===== src/rtl/mem_port_arbiter.sv =====
// Single-port memory arbiter for fetch and load/store; DONE/RVALID follow MEM_EN by MEM_LAT cycles.
// Backpressure: requesters hold REQ until their GNT pulse; no new request is sampled while an access is in flight.
module mem_port_arbiter #(
    parameter int AW         = 8,
    parameter int DW         = 32,
    parameter int MEM_LAT    = 2,
    parameter int STARVE_MAX = 3
) (
    input  logic          CLK,
    input  logic          RST_F,
    input  logic          IF_REQ,
    input  logic [AW-1:0] IF_ADDR,
    output logic          IF_GNT,
    output logic          IF_RVALID,
    output logic [DW-1:0] IF_RDATA,
    input  logic          D_REQ,
    input  logic          D_WE,
    input  logic [AW-1:0] D_ADDR,
    input  logic [DW-1:0] D_WDATA,
    output logic          D_GNT,
    output logic          D_DONE,
    output logic [DW-1:0] D_RDATA,
    output logic          MEM_EN,
    output logic          MEM_WE,
    output logic [AW-1:0] MEM_ADDR,
    output logic [DW-1:0] MEM_WDATA,
    input  logic [DW-1:0] MEM_RDATA,
    output logic          BUSY
);

    localparam int LW = (MEM_LAT < 1) ? 1 : $clog2(MEM_LAT + 1);
    localparam int SW = (STARVE_MAX < 1) ? 1 : $clog2(STARVE_MAX + 1);

    generate
        if (MEM_LAT < 1) begin : g_bad_lat
            $error("mem_port_arbiter: MEM_LAT must be at least 1");
        end
    endgenerate

    typedef enum logic {IDLE, WAIT} state_t;

    state_t        state_q, state_d;
    logic [LW-1:0] lat_cnt_q, lat_cnt_d;
    logic [SW-1:0] starve_cnt_q, starve_cnt_d;
    logic          win_d_q, win_d_d;
    logic          st_q, st_d;
    logic          if_gnt_q, if_gnt_d;
    logic          d_gnt_q, d_gnt_d;
    logic          mem_en_q, mem_en_d;
    logic          mem_we_q, mem_we_d;
    logic [AW-1:0] mem_addr_q, mem_addr_d;
    logic [DW-1:0] mem_wdata_q, mem_wdata_d;
    logic          if_rvalid_q, if_rvalid_d;
    logic [DW-1:0] if_rdata_q, if_rdata_d;
    logic          d_done_q, d_done_d;
    logic [DW-1:0] d_rdata_q, d_rdata_d;
    logic          busy_q, busy_d;
    logic          data_wins;

    always_comb begin
        state_d      = state_q;
        lat_cnt_d    = lat_cnt_q;
        starve_cnt_d = starve_cnt_q;
        win_d_d      = win_d_q;
        st_d         = st_q;
        if_gnt_d     = 1'b0;
        d_gnt_d      = 1'b0;
        mem_en_d     = 1'b0;
        mem_we_d     = 1'b0;
        mem_addr_d   = mem_addr_q;
        mem_wdata_d  = mem_wdata_q;
        if_rvalid_d  = 1'b0;
        if_rdata_d   = if_rdata_q;
        d_done_d     = 1'b0;
        d_rdata_d    = d_rdata_q;
        data_wins    = 1'b0;

        case (state_q)
            IDLE: begin
                if (!IF_REQ) begin
                    starve_cnt_d = '0;
                end
                if (IF_REQ || D_REQ) begin
                    // Data normally wins; a fetch that has lost STARVE_MAX times in a row is forced through.
                    data_wins   = D_REQ && !(IF_REQ && (starve_cnt_q == SW'(STARVE_MAX)));
                    win_d_d     = data_wins;
                    st_d        = data_wins && D_WE;
                    if_gnt_d    = !data_wins;
                    d_gnt_d     = data_wins;
                    mem_en_d    = 1'b1;
                    mem_we_d    = data_wins && D_WE;
                    mem_addr_d  = data_wins ? D_ADDR : IF_ADDR;
                    if (data_wins) begin
                        mem_wdata_d = D_WDATA;
                    end
                    lat_cnt_d   = LW'(MEM_LAT);
                    state_d     = WAIT;
                    if (!data_wins) begin
                        starve_cnt_d = '0;
                    end else if (IF_REQ && (starve_cnt_q != SW'(STARVE_MAX))) begin
                        starve_cnt_d = starve_cnt_q + 1'b1;
                    end
                end
            end
            WAIT: begin
                lat_cnt_d = lat_cnt_q - 1'b1;
                if (lat_cnt_q == LW'(1)) begin
                    state_d = IDLE;
                    if (win_d_q) begin
                        d_done_d = 1'b1;
                        if (!st_q) begin
                            d_rdata_d = MEM_RDATA;
                        end
                    end else begin
                        if_rvalid_d = 1'b1;
                        if_rdata_d  = MEM_RDATA;
                    end
                end
            end
            default: state_d = IDLE;
        endcase

        busy_d = (state_d != IDLE);
    end

    always_ff @(posedge CLK or negedge RST_F) begin
        if (!RST_F) begin
            state_q      <= IDLE;
            lat_cnt_q    <= '0;
            starve_cnt_q <= '0;
            win_d_q      <= 1'b0;
            st_q         <= 1'b0;
            if_gnt_q     <= 1'b0;
            d_gnt_q      <= 1'b0;
            mem_en_q     <= 1'b0;
            mem_we_q     <= 1'b0;
            mem_addr_q   <= '0;
            mem_wdata_q  <= '0;
            if_rvalid_q  <= 1'b0;
            if_rdata_q   <= '0;
            d_done_q     <= 1'b0;
            d_rdata_q    <= '0;
            busy_q       <= 1'b0;
        end else begin
            state_q      <= state_d;
            lat_cnt_q    <= lat_cnt_d;
            starve_cnt_q <= starve_cnt_d;
            win_d_q      <= win_d_d;
            st_q         <= st_d;
            if_gnt_q     <= if_gnt_d;
            d_gnt_q      <= d_gnt_d;
            mem_en_q     <= mem_en_d;
            mem_we_q     <= mem_we_d;
            mem_addr_q   <= mem_addr_d;
            mem_wdata_q  <= mem_wdata_d;
            if_rvalid_q  <= if_rvalid_d;
            if_rdata_q   <= if_rdata_d;
            d_done_q     <= d_done_d;
            d_rdata_q    <= d_rdata_d;
            busy_q       <= busy_d;
        end
    end

    assign IF_GNT    = if_gnt_q;
    assign IF_RVALID = if_rvalid_q;
    assign IF_RDATA  = if_rdata_q;
    assign D_GNT     = d_gnt_q;
    assign D_DONE    = d_done_q;
    assign D_RDATA   = d_rdata_q;
    assign MEM_EN    = mem_en_q;
    assign MEM_WE    = mem_we_q;
    assign MEM_ADDR  = mem_addr_q;
    assign MEM_WDATA = mem_wdata_q;
    assign BUSY      = busy_q;

endmodule


===== config.mk =====
export PLATFORM = ihp-sg13g2
export DESIGN_NAME = mem_port_arbiter
export DESIGN_NICKNAME = d
export VERILOG_FILES = /design/src/rtl/mem_port_arbiter.sv
export SDC_FILE = /design/constraint.sdc
export NUM_CORES = 1
export LEC_CHECK = 0
export BUFFER_PORTS_ARGS = -buffer_cell sg13g2_buf_2
export CORE_MARGIN = 24
export CORE_UTILIZATION = 30
export DETAILED_ROUTE_END_ITERATION = 10
export SLEW_MARGIN = 15
export SYNTH_ARGS = -nofsm -noshare
export SYNTH_HDL_FRONTEND = slang
export SYNTH_SLANG_ARGS = --single-unit

===== constraint.sdc =====
create_clock -name CLK -period 1.3 [get_ports CLK]
set_clock_uncertainty 0.1 [all_clocks]
set_input_delay 0.065 -clock CLK [delete_from_list [all_inputs] [get_ports CLK]]
set_output_delay 0.065 -clock CLK [all_outputs]
set_load 0.03 [all_outputs]

==> results of run 1 <==
## worst max-delay path by stage
| stage | from | endpoint | slack (ns) | depth (start not counted) |
|---|---|---|---|---|
| 6_report | IF_REQ | MEM_ADDR[7] | 0.07 | 7 |
| 5_1_grt | IF_REQ | MEM_ADDR[2] | 0.01 | 8 |
| 4_1_cts | IF_REQ | MEM_ADDR[3] | 0.01 | 8 |
| 3_5_place_dp | lat_cnt_q[1] | IF_RDATA[2] | 0.06 | 4 |
| 3_3_place_gp | lat_cnt_q[1] | IF_RDATA[6] | 0.08 | 4 |
| 2_1_floorplan | BUSY | D_RDATA[10] | 0.03 | 4 |
## where the power goes
| part | internal (W) | switching, W | total [W] |
|---|---|---|---|
| Clock | 0.00367 | 0.00142 | 0.00509 |
| Combinational | 0.00224 | 0.00274 | 0.00498 |
| Sequential | 0.00726 | 0.000594 | 0.00786 |
## per-stage QoR
stage               hold slack, ns  setup WS (ns)  utilization  area (µm²)  total power, W
floorplan                  0.05154        0.03115            -        8192         0.01075
global placement            0.1454        0.07779       0.3807       10220         0.01263
detailed placement          0.1425        0.05982       0.3809       10220         0.01272
CTS                         0.1240        0.01351       0.4909       13180         0.01803
global route               0.06899        0.01140       0.4915       13190         0.01859
finish                      0.1384        0.06734       0.4915       13190         0.01792
## sequential cells by signal, summed over array words and instances, names as in the netlist
register / flops
BUSY: 1
D_DONE: 1
D_GNT: 1
D_RDATA: 32
IF_GNT: 1
IF_RDATA: 32
IF_RVALID: 1
MEM_ADDR: 8
MEM_EN: 1
MEM_WDATA: 32
MEM_WE: 1
lat_cnt_q: 2
st_q: 1
starve_cnt_q: 2
win_d_q: 1
## logic make-up after synthesis
family | share of synthesized area
xor gates and xnor gates | 0.001772
buffers and inverters | 0.03145
DFF | 0.6997
and+or+nand+nor | 0.02414
muxes | 0.2175
AOI/OAI and AO/OA | 0.02543
## synth_stat cells
library cell / instances / area share
dfrbpq_1: 117 / 0.70
mux2_1: 96 / 0.21
inv_1: 13 / 0.0086
o21ai_1: 9 / 0.010
a22oi_1: 8 / 0.011
buf_8: 6 / 0.017
buf_2: 5 / 0.0055
nand2_1: 5 / 0.0044
a21oi_1: 3 / 0.0033
nor2_1: 3 / 0.0027
mux2_2: 2 / 0.0049
nor3_1: 2 / 0.0022
a21o_1: 1 / 0.0016
and2_1: 1 / 0.0011
and3_1: 1 / 0.0016
nand2b_1: 1 / 0.0011
nand3_1: 1 / 0.0011
nand3b_1: 1 / 0.0016
nand4_1: 1 / 0.0013
nor2_2: 1 / 0.0013
nor3_2: 1 / 0.0020
nor4_1: 1 / 0.0013
or2_1: 1 / 0.0011
or2_2: 1 / 0.0013
xnor2_1: 1 / 0.0018
## layout by cell type (no fill, tap or decap), types with 2 or more instances in the layout
cell type	synthesis	final
nand2_1	5	5
mux2_2	2	2
dlygate4sd3_1	0	85
nor2_1	3	3
a22oi_1	8	8
nor3_1	2	2
buf_2	5	207
buf_4	0	3
mux2_1	96	96
buf_16	0	16
inv_1	13	24
dfrbpq_1	117	117
buf_8	6	38
buf_1	0	27
a21oi_1	3	3
o21ai_1	9	9
## worst max-delay path: cells and delay by family
| family | cells | cell delay (ns) |
|---|---|---|
| muxes | 1 | 0.17 |
| and+or+nand+nor | 2 | 0.20 |
| buffers and inverters | 4 | 0.92 |
## repair_timing
action	4_1_cts	5_1_grt
gates resized for setup	0	3
endpoints found under the hold margin	116	0
hold buffers	85	0
endpoints found under the setup margin	0	3
## per-layer routing
layer,track usage,vias up,share of wire
Metal5,0,-,0
Metal4,0,0,0.0072
Metal3,0.09988,35,0.43
Metal2,0.1622,1622,0.56
Metal1,-,1838,-
## layout make-up
class	instances	area, µm²
Multi-Input combinational cell	141	2203
Inverter	13	70.76
Sequential cell	117	5732
Clock buffer	49	1504
Clock inverter	11	59.88
Timing Repair Buffer	327	3623
Fill cell	1385	13650
==> flow_metrics.env, run 1 <==
export IMPL_die_area_mm2=0.04547
export IMPL_yosys_warnings=1
export IMPL_rsz0062_at_grt="no"
export IMPL_status="complete, but fails checks"
export IMPL_wire_per_inst_um=33.06
export IMPL_min_from="D_WDATA[31]"
export IMPL_drv_fanout=1
export IMPL_final_layout_size_suffix_gt1_frac=0.4088
export IMPL_crit_chain="dlygate4sd3_1 -> buf_2 -> nor2_1 -> dlygate4sd3_1 -> or2_2 -> inv_1 -> mux2_1"
export IMPL_p_per_area_mw_per_mm2=1359
export IMPL_post_cts_setup_buffers=0
export IMPL_worst_path_largest_cell_delay_ns=0.38
export IMPL_holdPathEnd="MEM_WDATA[31]"
export IMPL_gr_total_overflow=0
export IMPL_wl_metal3_mm=9.381
export IMPL_antenna_cells=0
export IMPL_critPathKind="in2reg"
export IMPL_hold_viol=0
export IMPL_slew_headroom=0.8663
export IMPL_synth_seq_cells=117
export IMPL_grt_max_degree=17
export IMPL_wl_metal4_um=157
export IMPL_synth_cell_types=25
export IMPL_place_congestion=0.5811
export IMPL_whs_path_depth=3
export IMPL_clk_latency_ns=0.36
export IMPL_grt_pass1_wl_mm=31.42
export IMPL_grt_use_total=0.06380
export IMPL_endpoint_kind="flip-flop"
export IMPL_vias=3495
export IMPL_required_ns=1.44
export IMPL_drtIter0Drc=134
export IMPL_clockBufferDepth=3
export IMPL_grt_pass1_vias=3899
export IMPL_synthesis_area_mm2=0.008192
export IMPL_setup_viol=0
export IMPL_failed_checks="fanout limit"
export IMPL_leakagePower_nw=999.1
export IMPL_drt_total_wl_mm=21.75
export IMPL_start_util=0.3052
export IMPL_ys_seq_area_frac=0.6997
export IMPL_avgViaCountPerCell=5.312
export IMPL_cts_buffers=49
export IMPL_hold_path_class="in2reg"
export IMPL_cp_max_fo=6
export IMPL_startpoint_type="primary input"
export IMPL_worst_ep_arrival_time_ns=1.37
export IMPL_period_needed_ns=1.233
export IMPL_cts_sinks=117
export IMPL_antenna_found_initial=0
export IMPL_postRouteAntennaNets=0
export IMPL_period_share=0.9482
export IMPL_cpMostUsedCell="dlygate4sd3_1"
export IMPL_taps=0
export IMPL_dp_cells=513
export IMPL_rrSetupSlack_ns=0.11
export IMPL_first_pass_iters=4
export IMPL_instances_no_fill=658
export IMPL_reg2reg_from="lat_cnt_q[1]"
export IMPL_hpwl_mm=15.64
export IMPL_avgSynthCellArea_um2=29.05
export IMPL_htreeDepth=5
export IMPL_area_growth_pct=61.04
export IMPL_fmax_ghz=0.8113
export IMPL_cts_root_buf="buf_8"
export IMPL_drv_slew=0
export IMPL_critPathSlowestCell="dlygate4sd3_1"
export IMPL_pin_count=196
export IMPL_fp_dieW_um=213.2
export IMPL_placement_io_buffers=195
export IMPL_reg2reg_to="IF_RDATA[3]"
export IMPL_worstMarginPinSlew_ns=0.3352
export IMPL_rows=43
export IMPL_die_h_um=213.2
export IMPL_fin_nets=734
export IMPL_path_clk_slew_ns=0.02
export IMPL_drcViolationCount=0
export IMPL_tritoncts="built"
export IMPL_synth_nets=367
export IMPL_irDropWorstVdd_uv=9501
export IMPL_setup_tns_final_ns=0
export IMPL_maxCapViolations=0
export IMPL_fp_coreArea_mm2=0.02684
export IMPL_wl_metal2_mm=12.22
export IMPL_r2r_cells=4
export IMPL_syn_inst=282
Note: power is estimated with default switching activity, not from simulation.
==> inputs of run 2 (changes only) <==
Settings changed: GPL_TIMING_DRIVEN set to 0.
==> run 2 against run 1 <==
The run still ends with fanout limit unresolved. Via count is 2.4% higher. Maximum frequency increased by 1.4%. Utilization up 0.49 points. Register-to-register slack lost 0.03 ns. Global-route usage rose by 0.27 points. Total power is 1.1% higher. Final cell count rose by 0.46%. First-iteration DRC count grew 38%. Largest power group unchanged.
==> flow_metrics.env, run 2 (synthesized netlist as in run 1, its figures left out) <==
export IMPL_avgViaCountPerCell=5.416
export IMPL_final_util=0.4964
export IMPL_hold_path_class="in2reg"
export IMPL_area_growth_pct=62.64
export IMPL_crit_start="starve_cnt_q[1]"
export IMPL_tritoncts="built"
export IMPL_period_needed_ns=1.216
export IMPL_clockBufferDepth=3
export IMPL_cp_max_fo=8
export IMPL_min_from="D_WDATA[9]"
export IMPL_final_layout_size_suffix_gt1_frac=0.4160
export IMPL_worstMarginPinSlew_ns=0.3433
export IMPL_vias=3580
export IMPL_place_congestion=0.5740
export IMPL_grt_use_total=0.06654
export IMPL_path_clk_slew_ns=0.02
export IMPL_grt_max_degree=17
export IMPL_layout_common_cells="buf_2, dfrbpq_1, mux2_1"
export IMPL_worst_ep_arrival_time_ns=1.36
export IMPL_cpMostUsedCell="buf_2"
export IMPL_antenna_found_initial=0
export IMPL_cts_root_buf="buf_8"
export IMPL_drcViolationCount=0
export IMPL_fp_coreArea_mm2=0.02684
export IMPL_finalInstanceArea_mm2=0.01332
export IMPL_leakagePower_nw=992.6
export IMPL_drv_slew=0
export IMPL_rows=43
export IMPL_pin_count=196
export IMPL_critPathKind="reg2reg"
export IMPL_slew_headroom=0.8631
export IMPL_setup_viol=0
export IMPL_hold_viol=0
export IMPL_r2r_cells=6
export IMPL_drv_fanout=1
export IMPL_reg2reg_from="starve_cnt_q[1]"
export IMPL_htreeDepth=5
export IMPL_taps=0
export IMPL_setup_tns_final_ns=0
export IMPL_hpwl_mm=16.04
export IMPL_gr_total_overflow=0
export IMPL_postRouteAntennaNets=0
export IMPL_place_area_mm2=0.01019
export IMPL_whs_path_depth=3
export IMPL_startpoint_type="flip-flop"
export IMPL_holdPathEnd="MEM_WDATA[9]"
export IMPL_antenna_cells=0
export IMPL_fp_dieW_um=213.2
export IMPL_first_pass_iters=4
export IMPL_status="complete, but fails checks"
export IMPL_cts_buffers=49
export IMPL_wire_per_inst_um=33.95
export IMPL_critPathSlowestCell="dfrbpq_1"
export IMPL_endpoint_kind="flip-flop"
export IMPL_period_share=0.9351
export IMPL_drtIter0Drc=185
export IMPL_placement_io_buffers=195
export IMPL_irDropWorstVdd_uv=11460
export IMPL_rsz0062_at_grt="no"
export IMPL_grt_pass1_wl_mm=32.82
export IMPL_failed_checks="fanout limit"
export IMPL_fmax_ghz=0.8226
export IMPL_maxCapViolations=0
export IMPL_fin_nets=737
export IMPL_worst_path_largest_cell_delay_ns=0.21
export IMPL_drt_total_wl_mm=22.44
export IMPL_required_ns=1.44
export IMPL_rrSetupSlack_ns=0.08
export IMPL_mostFrequentLayoutCell="buf_2"
export IMPL_die_area_mm2=0.04547
export IMPL_grt_pass1_vias=4032
export IMPL_cts_sinks=117
export IMPL_die_h_um=213.2
export IMPL_clk_latency_ns=0.36
export IMPL_reg2reg_to="MEM_WDATA[22]"
export IMPL_start_util=0.3052
export IMPL_crit_chain="nand3_1 -> and3_1 -> buf_4 -> buf_2 -> buf_2 -> mux2_1"
export IMPL_p_per_area_mw_per_mm2=1359
-- run 2: power by group --
| group | switching (W) | total, W | internal (W) |
|---|---|---|---|
| combinational | 0.00279 | 0.00514 | 0.00235 |
| sequential | 0.000606 | 0.00787 | 0.00726 |
| clock | 0.00144 | 0.00510 | 0.00366 |
-- run 2: how the worst max path moves through the flow --
stage	to	slack, ns
finish	MEM_WDATA[22]	0.08
floorplan	D_RDATA[10]	0.03
global route	D_RDATA[19]	0.003
detailed placement	D_RDATA[11]	-0.40
CTS	IF_RDATA[0]	0.002
global placement	D_RDATA[5]	-0.53
-- run 2: cell type report --
cell class | count | area, µm²
Clock inverter | 11 | 59.88
Fill cell | 1404 | 13520
Clock buffer | 49 | 1504
Multi-Input combinational cell | 141 | 2203
Timing Repair Buffer | 319 | 3558
Buffer | 11 | 192.3
Sequential cell | 117 | 5734
Inverter | 13 | 72.58
-- run 2: metal layers --
metal,vias up,GRT usage,wire length [µm]
Metal1,1851,-,-
Metal2,1695,0.1709,12690
Metal3,34,0.1022,9612
Metal4,0,0.0007822,136
Metal5,-,0,0
-- run 2: critical path: cells and delay by family (launching register included) --
family	cells	cell delay, ns
buffers and inverters	3	0.37
flip-flops	1	0.21
multiplexers	1	0.20
AND/OR/NAND/NOR	2	0.21
-- run 2: repair_timing --
action                     CTS  global route
setup buffers                6             2
pin swaps                    3             3
hold endpoints to repair   114             0
cloned                       0             0
hold buffers                85             0
setup endpoints to repair   91            75
gates resized for setup     13            11
-- run 2: per-stage QoR --
step | hold WS, ns | total power [W] | setup slack (ns) | instances
3_5_place_dp | 0.1325 | 0.01274 | -0.3990 | 508
3_3_place_gp | 0.1350 | 0.01259 | -0.5304 | 477
6_report | 0.1504 | 0.01811 | 0.08432 | 661
2_1_floorplan | 0.05154 | 0.01075 | 0.03115 | 282
5_1_grt | 0.1191 | 0.01882 | 0.003151 | 661
4_1_cts | 0.1290 | 0.01814 | 0.001961 | 659
==> inputs of run 3 (changes only) <==
Settings changed: ABC_AREA set to 1, CTS_CLUSTER_DIAMETER set to 30.
==> run 3 against run 2 <==
The run still ends with fanout limit unresolved. Design area rose by 4.6%. Non-clock buffer count is 35 higher. Global-route usage rose by 0.58 points. Clock power about the same. Maximum frequency decreased by 1.3%. Synthesized cell count is 66% higher. Sequential power shrank 1%. Critical path type unchanged. Critical endpoint is now D_RDATA[18]. Largest cell class unchanged.
==> flow_metrics.env, run 3 <==
export IMPL_status="complete, but fails checks"
export IMPL_failed_checks="fanout limit"
export IMPL_synth_most_common_cell="dfrbpq_1"
export IMPL_switching_share=0.2915
export IMPL_grt_util_metal4=0.001571
export IMPL_start_util=0.3059
export IMPL_endpoint_kind="flip-flop"
export IMPL_hold_viol=0
export IMPL_reg2reg_to="D_RDATA[18]"
export IMPL_metal2_usage=0.1760
export IMPL_place_congestion=0.5810
export IMPL_grt_use_total=0.07230
export IMPL_htreeDepth=5
export IMPL_dp_cells=709
export IMPL_clk_latency_ns=0.36
export IMPL_worstMarginPinSlew_ns=0.2465
export IMPL_synth_flop_cell="dfrbpq_1"
export IMPL_fp_dieW_um=217.3
export IMPL_wire_per_inst_um=29.92
export IMPL_slew_headroom=0.9017
export IMPL_synth_top_area_cell="dfrbpq_1"
export IMPL_clockBufferDepth=3
export IMPL_worst_path_largest_cell_delay_ns=0.19
export IMPL_postRouteAntennaNets=0
export IMPL_drtIter0Drc=154
export IMPL_intPower_w=0.01293
export IMPL_power_w=0.01825
export IMPL_synthesis_area_mm2=0.008597
export IMPL_synth_common_cells="dfrbpq_1, nand2_1, o21ai_1, inv_1, nand3_1"
export IMPL_syn_inst=467
export IMPL_finalInstanceArea_mm2=0.01394
export IMPL_p_seq_frac=0.426
export IMPL_hpwl_mm=17.96
export IMPL_period_share=0.9478
export IMPL_grt_pass1_vias=4991
export IMPL_fp_coreArea_mm2=0.02810
export IMPL_startpoint_type="flip-flop"
export IMPL_cp_max_fo=8
export IMPL_cts_buffers=49
export IMPL_irDropWorstVdd_uv=18530
export IMPL_grt_pass1_wl_mm=37.84
export IMPL_metal3_usage=0.1179
export IMPL_critPathKind="reg2reg"
export IMPL_leakagePower_nw=1021
export IMPL_antenna_cells=0
export IMPL_avgViaCountPerCell=5.343
export IMPL_place_area_mm2=0.01071
export IMPL_fmax_ghz=0.8116
export IMPL_r2r_cells=8
export IMPL_path_depth=8
export IMPL_area_growth_pct=62.18
export IMPL_p_per_area_mw_per_mm2=1309
export IMPL_antenna_found_initial=0
export IMPL_fin_nets=943
export IMPL_rows=44
export IMPL_synth_top_area_share=0.6667
export IMPL_synth_area_top_cells="dfrbpq_1, o21ai_1, nand2_1, inv_1, buf_4"
export IMPL_synth_cell_types=18
export IMPL_pin_count=196
export IMPL_grt_max_degree=17
export IMPL_worst_path_buf_inv=4
export IMPL_ys_seq_area_frac=0.6667
export IMPL_crit_chain="buf_8 -> nand2_2 -> nor3_2 -> nand2_2 -> buf_8 -> buf_4 -> buf_1 -> o21ai_1"
export IMPL_mostFrequentLayoutCell="buf_2"
export IMPL_final_layout_size_suffix_gt1_frac=0.3403
export IMPL_worst_ep_arrival_time_ns=1.36
export IMPL_clockPowerShare=0.281
export IMPL_yosys_warnings=1
export IMPL_rrSetupSlack_ns=0.07
export IMPL_synth_nets=552
export IMPL_maxCapViolations=0
export IMPL_nFillCells=1549
export IMPL_first_pass_iters=4
export IMPL_avgSynthCellArea_um2=18.41
export IMPL_netSwitchingPower_w=0.005319
export IMPL_required_ns=1.43
export IMPL_die_area_mm2=0.04721
export IMPL_drt_total_wl_mm=25.94
export IMPL_placement_io_buffers=195
export IMPL_power_frac_comb=0.293
export IMPL_die_h_um=217.3
export IMPL_layout_common_cells="buf_2, dfrbpq_1, nand2_1"
export IMPL_cts_sinks=117
export IMPL_cts_root_buf="buf_8"
export IMPL_gr_total_overflow=0
export IMPL_synth_seq_cells=117
export IMPL_crit_start="BUSY"
export IMPL_period_needed_ns=1.232
export IMPL_grt_busiest_layer="Metal2"
export IMPL_taps=0
export IMPL_drcViolationCount=0
export IMPL_reg2reg_from="BUSY"
export IMPL_vias=4632
export IMPL_path_clk_slew_ns=0.02
export IMPL_critPathSlowestCell="dfrbpq_2"
export IMPL_cp_top_family="buffers and inverters"
export IMPL_drv_slew=0
export IMPL_setup_viol=0
export IMPL_endpoint="D_RDATA[18]"
export IMPL_tritoncts="built"
export IMPL_drv_fanout=1
export IMPL_hold_path_class="in2async"
export IMPL_instances_no_fill=867
[run 3: layer usage]
| metal | up-vias | wire, µm |
|---|---|---|
| Metal5 | - | 0 |
| Metal4 | 0 | 442 |
| Metal3 | 87 | 11760 |
| Metal2 | 2169 | 13740 |
| Metal1 | 2376 | - |
[run 3: what timing repair did]
action                     CTS  global route
resized for setup           31            13
hold endpoints to repair   110             0
setup buffers                7             8
pin swaps                    3             8
setup endpoints to repair   86            63
hold buffers                85             0
[run 3: layout make-up]
class / instances / area, µm² / area share
clock buffer: 49 / 1504 / 0.1079
buffer: 24 / 375.6 / 0.02694
timing repair buffer: 341 / 3752 / 0.2691
multi-input combinational: 249 / 2101 / 0.1507
inverter: 76 / 413.7 / 0.02967
clock inverter: 11 / 59.88 / 0.004295
sequential: 117 / 5735 / 0.4114
[run 3: cells by family after synthesis]
kind of cell,count (synthesis),share of synthesized area
AOI/OAI and AO/OA,106,0.1127
buffers and inverters,101,0.08970
DFF,117,0.6667
and+or+nand+nor,143,0.1309
[run 3: per-stage QoR]
stage / setup TNS [ns] / hold WS, ns / utilization / setup WS (ns)
after floorplan: 0 / 0.06121 / - / 0.2380
after global placement: -66.33 / 0.1300 / 0.3689 / -0.6185
after detailed placement: -20.03 / 0.1333 / 0.3810 / -0.4142
after CTS: 0 / 0.008195 / 0.4918 / 0.002817
after global routing: -0.06972 / 0.01060 / 0.4961 / -0.01437
final: 0 / 0.006254 / 0.4961 / 0.06786
[run 3: worst min-delay path by stage]
stage	cells past startpoint	startpoint	slack, ns	end
floorplan	0	RST_F	0.06	BUSY
global placement	3	D_WDATA[11]	0.13	MEM_WDATA[11]
detailed placement	3	D_WDATA[7]	0.13	MEM_WDATA[7]
CTS	2	RST_F	0.008	IF_RDATA[30]
global route	2	RST_F	0.01	IF_RDATA[30]
finish	2	RST_F	0.006	IF_RDATA[30]
[run 3: power by group through the flow]
stage | registers (W) | logic [W] | clock network, W
after floorplan | 0.00919 | 0.00145 | 0
after global placement | 0.00776 | 0.00483 | 0
after detailed placement | 0.00777 | 0.00502 | 0
after CTS | 0.00776 | 0.00529 | 0.00518
after global routing | 0.00789 | 0.00579 | 0.00540
final | 0.00778 | 0.00535 | 0.00513
